==> config.mk <==
export PLATFORM = ihp-sg13g2
export DESIGN_NAME = spi_rx
export DESIGN_NICKNAME = d
export VERILOG_FILES = /design/src/rtl/spi_rx.sv
export SDC_FILE = /design/constraint.sdc
export NUM_CORES = 1
export LEC_CHECK = 0
export BUFFER_PORTS_ARGS = -buffer_cell sg13g2_buf_4
export CAP_MARGIN = 20
export CORE_AREA = 24 24 87 90
export CTS_BUF_LIST = sg13g2_buf_8
export DETAILED_ROUTE_END_ITERATION = 8
export DIE_AREA = 0 0 111 114
export GPL_TIMING_DRIVEN = 0
export PLACE_DENSITY_LB_ADDON = 0.08
export SYNTH_ARGS = -nofsm -noshare
export SYNTH_HDL_FRONTEND = slang
export SYNTH_SLANG_ARGS = --single-unit
==> constraint.sdc <==
create_clock -name clk -period 2.98 [get_ports clk]
set_input_delay 0.149 -clock clk [delete_from_list [all_inputs] [get_ports clk]]
set_output_delay 0.149 -clock clk [all_outputs]
set_load 0.1 [all_outputs]
==> src/rtl/spi_rx.sv <==
`timescale 1ns/1ps
// spi_rx: SPI mode-0 slave receiver, MSB first, oversampled in the clk domain.
// sclk, ss and sdi pass through two-flop synchronisers; sclk and ss get a
// third flop for edge detection. Each completed WIDTH-bit word is presented
// on dat with a one-cycle vld strobe; a frame that ends mid-word gives a
// one-cycle err strobe instead.
// Optional feature macro: SPI_RX_ECHO_EN adds an sdo port that echoes the
// previously completed word, MSB first, during the next frame.
module spi_rx #(
  parameter int WIDTH = 8
) (
  input  logic             clk,
  input  logic             rst,
  input  logic             sclk,
  input  logic             ss,
  input  logic             sdi,
  output logic [WIDTH-1:0] dat,
  output logic             vld,
  output logic             err,
  output logic             busy
`ifdef SPI_RX_ECHO_EN
  ,
  output logic             sdo
`endif
);

  localparam int CW = $clog2(WIDTH);
  localparam logic [CW-1:0] LAST = CW'(WIDTH - 1);

  // synchroniser and edge-detect stages
  logic sclk_p0, sclk_p1, sclk_p2;
  logic ss_p0, ss_p1, ss_p2;
  logic sdi_p0, sdi_p1;
  // goes all-ones once the synchronisers hold real input samples
  logic [1:0] flush;

  logic armed;
  logic [CW-1:0] cnt;
  logic [WIDTH-1:0] shift;
  logic [WIDTH-1:0] shift_nx;

  logic sclk_rise;
  logic ss_fall;
  logic ss_rise;
  logic ss_lo;

  // Stage p0/p1: two-flop synchronisers; p2: previous sample for edges.
  // Idle values on reset so that no edge is seen out of reset.
  always_ff @(posedge clk or posedge rst) begin
    if (rst) begin
      sclk_p0 <= 1'b0;
      sclk_p1 <= 1'b0;
      sclk_p2 <= 1'b0;
      ss_p0   <= 1'b1;
      ss_p1   <= 1'b1;
      ss_p2   <= 1'b1;
      sdi_p0  <= 1'b0;
      sdi_p1  <= 1'b0;
      flush   <= 2'b00;
    end else begin
      sclk_p0 <= sclk;
      sclk_p1 <= sclk_p0;
      sclk_p2 <= sclk_p1;
      ss_p0   <= ss;
      ss_p1   <= ss_p0;
      ss_p2   <= ss_p1;
      sdi_p0  <= sdi;
      sdi_p1  <= sdi_p0;
      flush   <= {flush[0], 1'b1};
    end
  end

  assign sclk_rise = sclk_p1 & ~sclk_p2;
  assign ss_fall   = ~ss_p1 & ss_p2;
  assign ss_rise   = ss_p1 & ~ss_p2;
  assign ss_lo     = ~ss_p1;
  assign shift_nx  = {shift[WIDTH-2:0], sdi_p1};

  // Arm only on a genuine high ss sample; the reset value of the
  // synchroniser must not count, or a reset mid-frame would arm early and
  // receive the tail of that frame as a misaligned word.
  always_ff @(posedge clk or posedge rst) begin
    if (rst) begin
      armed <= 1'b0;
    end else if (flush[1] && ss_p1) begin
      armed <= 1'b1;
    end
  end

  // Receive: ss rise has priority over a coincident sclk rise, so err is
  // judged on the count before that edge and the edge itself is dropped.
  always_ff @(posedge clk or posedge rst) begin
    if (rst) begin
      cnt   <= '0;
      shift <= '0;
      dat   <= '0;
      vld   <= 1'b0;
      err   <= 1'b0;
    end else begin
      vld <= 1'b0;
      err <= 1'b0;
      if (armed) begin
        if (ss_rise) begin
          err <= (cnt != '0);
          cnt <= '0;
        end else if (ss_fall) begin
          cnt   <= '0;
          shift <= '0;
        end else if (ss_lo && sclk_rise) begin
          shift <= shift_nx;
          if (cnt == LAST) begin
            dat <= shift_nx;
            vld <= 1'b1;
            cnt <= '0;
          end else begin
            cnt <= cnt + CW'(1);
          end
        end
      end
    end
  end

  assign busy = armed & ss_lo;

`ifdef SPI_RX_ECHO_EN
  logic sclk_fall;
  logic [WIDTH-1:0] echo;
  logic [WIDTH-1:0] esh;

  assign sclk_fall = ~sclk_p1 & sclk_p2;

  // Echo word capture and its per-frame output shifter; sdo changes on
  // sclk falling edges so the master samples it on the next rising edge.
  always_ff @(posedge clk or posedge rst) begin
    if (rst) begin
      echo <= '0;
      esh  <= '0;
    end else begin
      if (vld) begin
        echo <= dat;
      end
      if (armed && ss_fall) begin
        esh <= echo;
      end else if (armed && ss_lo && sclk_fall) begin
        esh <= {esh[WIDTH-2:0], 1'b0};
      end
    end
  end

  // In the ss-fall cycle the shifter is still loading, so take the MSB
  // straight from the echo word.
  assign sdo = busy & (ss_fall ? echo[WIDTH-1] : esh[WIDTH-1]);
`endif

endmodule
==> run summary <==
STATUS
---------------------------------------------------------------------------------
Status                                                               complete, no violations

LOGIC SYNTHESIS
---------------------------------------------------------------------------------
Flip-flop and latch count after synthesis                                      31
Ranking of synthesized cells by area                                 sg13g2_dfrbpq_1 (68%), sg13g2_mux2_1 (13%), sg13g2_and2_1 (2.9%)
Mapped Avg Cell Area                                                     24.2 µm²
Synth Warn #                                                                    1
Simple-gate share of the synthesized area                                   0.132
Top cell type's share of synthesized area                                   0.682
Portion of the post-synthesis area used by sequential elements              0.682
Gate Count Post-Synth                                                          92
Distinct cell type count after synthesis                                       18
Net count after synthesis                                                      97
Post-synthesis instance area                                          0.00223 mm²
Fraction of the mapped netlist area in compound gates                      0.0228
Share of cell area taken by muxes after synthesis                           0.130
Cell type with the largest total area after synthesis                sg13g2_dfrbpq_1
Dominant combinational cell family by area after synthesis           simple AND/OR/NAND/NOR gates
Post-synthesis share of cell area spent on xor and xnor gates                   0

SETUP PATH
---------------------------------------------------------------------------------
Crit Path Max Fanout                                                            8
CP top delay family                                                  simple AND/OR/NAND/NOR gates
Data arrival time of the worst path                                       1.40 ns
Slowest library cell on the worst path                               sg13g2_nor4_2
Worst Reg2Reg Path Length in Cells                                              5
Category of the worst setup path capture point                               flop
Cell Chain, Critical Path                                            buf_4 -> buf_1 -> nand3_1 -> nor4_2 -> mux2_1
Required time reported for the critical path endpoint                     3.02 ns
Combined buffer and inverter count along the critical path                      2
Start-to-end type of the worst setup path                            flop to flop
Worst stage delay on the critical path                                    0.43 ns
Crit start category                                                          flop
Number of logic stages on the critical path including buffering                 5

TIMING
---------------------------------------------------------------------------------
Pins over their fanout limit                                                    0
Post-route minimum period                                                 1.36 ns
Total negative setup slack                                                   0 ns
Fmax                                                                      736 MHz
Final slew viol count                                                           0
Actual slew at the worst max-slew pin                                    0.531 ns
Part of the cycle the worst path needs                                      0.456
Final setup skew                                                       0.00210 ns
Final WS setup                                                            1.62 ns
Final number of hold-violating endpoints                                        0
Slew margin rel.                                                            0.788
Setup repair after global routing missed its margin                         false
Setup-violating endpoint count in the final report                              0

PLACED DESIGN
---------------------------------------------------------------------------------
Port Buffers                                                                   15
Global placer's final weighted congestion                                   0.478
Final HPWL from detailed placement                                        2.23 mm
Placed Cells                                                                  114
Placement Cell Area                                                   0.00250 mm²
Worst setup slack after placement                                         1.62 ns

GLOBAL ROUTE
---------------------------------------------------------------------------------
Via count of the first global-routing pass                                    773
Global-route wire length before repair                                    4.91 mm
Total routing resource utilization after global routing                    0.0373
Overflow left after global routing                                              0
Maximum number of pins on one net before global-route repair                    9
Initial antenna violation count                                                 0

RUN
---------------------------------------------------------------------------------
Maximum capacitance violations                                                  0

FLOORPLAN
---------------------------------------------------------------------------------
Count of standard-cell rows                                                    16
Initial Util                                                                0.586
Die Y-Extent                                                               114 µm
DIE AREA                                                               0.0127 mm²
I/O pin count                                                                  16
Core Footprint                                                        0.00380 mm²
Tap cells                                                                       0
Width of the die                                                           111 µm

MIN PATH
---------------------------------------------------------------------------------
Number of stages on the worst hold path                                         1
Kind of path behind the tightest hold check                          input pin to flop

CELLS AND AREA
---------------------------------------------------------------------------------
Antenna diode instance count                                                    0
Register cell area after layout                                       0.00152 mm²
Area growth from synthesis to layout                                        21.8%
Layout net count                                                              130
Most common cell after layout, fill and taps aside                   sg13g2_dfrbpq_1
Most frequent cells in the layout                                    sg13g2_dfrbpq_1 (31), sg13g2_buf_4 (17), sg13g2_mux2_1 (16)
Multi-input combinational cell area                                       635 µm²
FILL cells                                                                    140
Final Instance Count excl. Fillers                                            124
Proportion of layout cells with a drive suffix above 1                      0.226
Finished Cell Area                                                    0.00271 mm²

CLOCK TREE
---------------------------------------------------------------------------------
PostCTS Resize Cnt                                                              0
Clock sink total                                                               31
Cts hold-fix bufs                                                               0
Register clock-pin slew on the reported worst setup and hold paths        0.02 ns
Master cell of the clock root buffer                                 sg13g2_buf_8
Worst-skew pair later-pin latency                                         0.16 ns
CTS tree                                                                    built
Number of buffers inserted by post-CTS setup repair                             0
Total CTS buffers                                                               9
Total number of H-tree levels                                                   3
Clock tree buffer depth                                                         2

ROUTING
---------------------------------------------------------------------------------
Metal4 wire len                                                             71 µm
Via count                                                                     760
Detailed-route vias per instance                                             6.13
Metal2 Routed Length                                                      1.50 mm
Routed wl Metal3                                                          1.41 mm
Residual antenna-violating net count after detailed routing                     0
Post-detailed-route DRC marker count                                            0
Wire per inst                                                             24.0 µm
Routed wire length                                                        2.98 mm
DRC violation total after the first TritonRoute iteration                      83
First drt pass iteration count                                                  4

POWER
---------------------------------------------------------------------------------
Internal power contribution                                              0.838 mW
Maximum resistive drop on vdd                                             4.78 mV
Switching power summed over all nets                                     0.140 mW
Sw Share                                                                    0.143
Relative contribution of sequential cells to total power                    0.617
Part of the power in combinational logic                                    0.045
Power Dens Cells                                                       360 mW/mm²
Leak pwr                                                                  93.5 nW
Clock power share                                                           0.338

stage by stage:
stage | power, mW | hold WS [ns] | util
after floorplan | 0.638 | 0.181 | -
after global placement | 0.648 | 0.184 | 0.643
after detailed placement | 0.653 | 0.184 | 0.656
after CTS | 0.984 | 0.0661 | 0.714
after global routing | 1.01 | 0.0605 | 0.714
final | 0.978 | 0.0716 | 0.714
cell usage after synthesis (all sizes together):
cell type and n:
dfrbpq 31, mux2 16, and2 7, inv 7, nand2 7, nand2b 4
o21ai 4, nand3 3, buf 2, nor3 2, nor4 2, or4 2
a21oi 1, and3 1, nand3b 1, nand4 1, tiehi 1
layer usage:
layer   vias to the layer above  share of wire  GRT usage
Metal5                        -              0          0
Metal2                      338           0.50     0.0902
Metal4                        0          0.024          0
Metal1                      402              -          -
Metal3                       20           0.47     0.0625
kinds of logic after synthesis:
group,Yosys count
AO/OA/AOI/OAI,5
buffers and inverters,9
flip-flops,31
multiplexers,16
other,1
AND/OR/NAND/NOR,30
flip-flops by register name, summed over array words and instances, names as in the netlist, 2 cells and up:
| register | cells |
|---|---|
| cnt | 3 |
| dat | 8 |
| flush | 2 |
| shift | 7 |
final timing paths:
| check | end | start | slack [ns] |
|---|---|---|---|
| min | sdi_p0 | sdi | 0.07 |
| min in group asynchronous | shift[3] | rst | 0.31 |
| min reg2reg | sclk_p1 | sclk_p0 | 0.19 |
| max | dat[0] | ss_p1 | 1.62 |
| max reg2reg | dat[0] | ss_p1 | 1.62 |
| max in group asynchronous | sclk_p0 | rst | 2.15 |
power by group through the flow:
| stage | sequential, mW | clock, mW | combinational [mW] |
|---|---|---|---|
| after floorplan | 0.605 | 0 | 0.0324 |
| after global placement | 0.607 | 0 | 0.0411 |
| after detailed placement | 0.608 | 0 | 0.0442 |
| after CTS | 0.604 | 0.335 | 0.0448 |
| after global routing | 0.607 | 0.353 | 0.0485 |
| final | 0.604 | 0.330 | 0.0443 |
layout make-up:
cell class / instances / share of cell area
Clock inverter: 1 / 0.00201
Buffer: 2 / 0.0107
Sequential cell: 31 / 0.559
Multi-Input combinational cell: 51 / 0.234
Clock buffer: 9 / 0.0782
Inverter: 7 / 0.0140
Timing Repair Buffer: 22 / 0.0989
Tie cell: 1 / 0.00267
worst reg2reg max path: cells and delay by family, from the launching register on:
kind / cells / stage delay, ns
buf+inv: 2 / 0.23
flops: 1 / 0.18
mux: 1 / 0.27
simple gates: 2 / 0.55
Power figures use the tool's default switching activity.
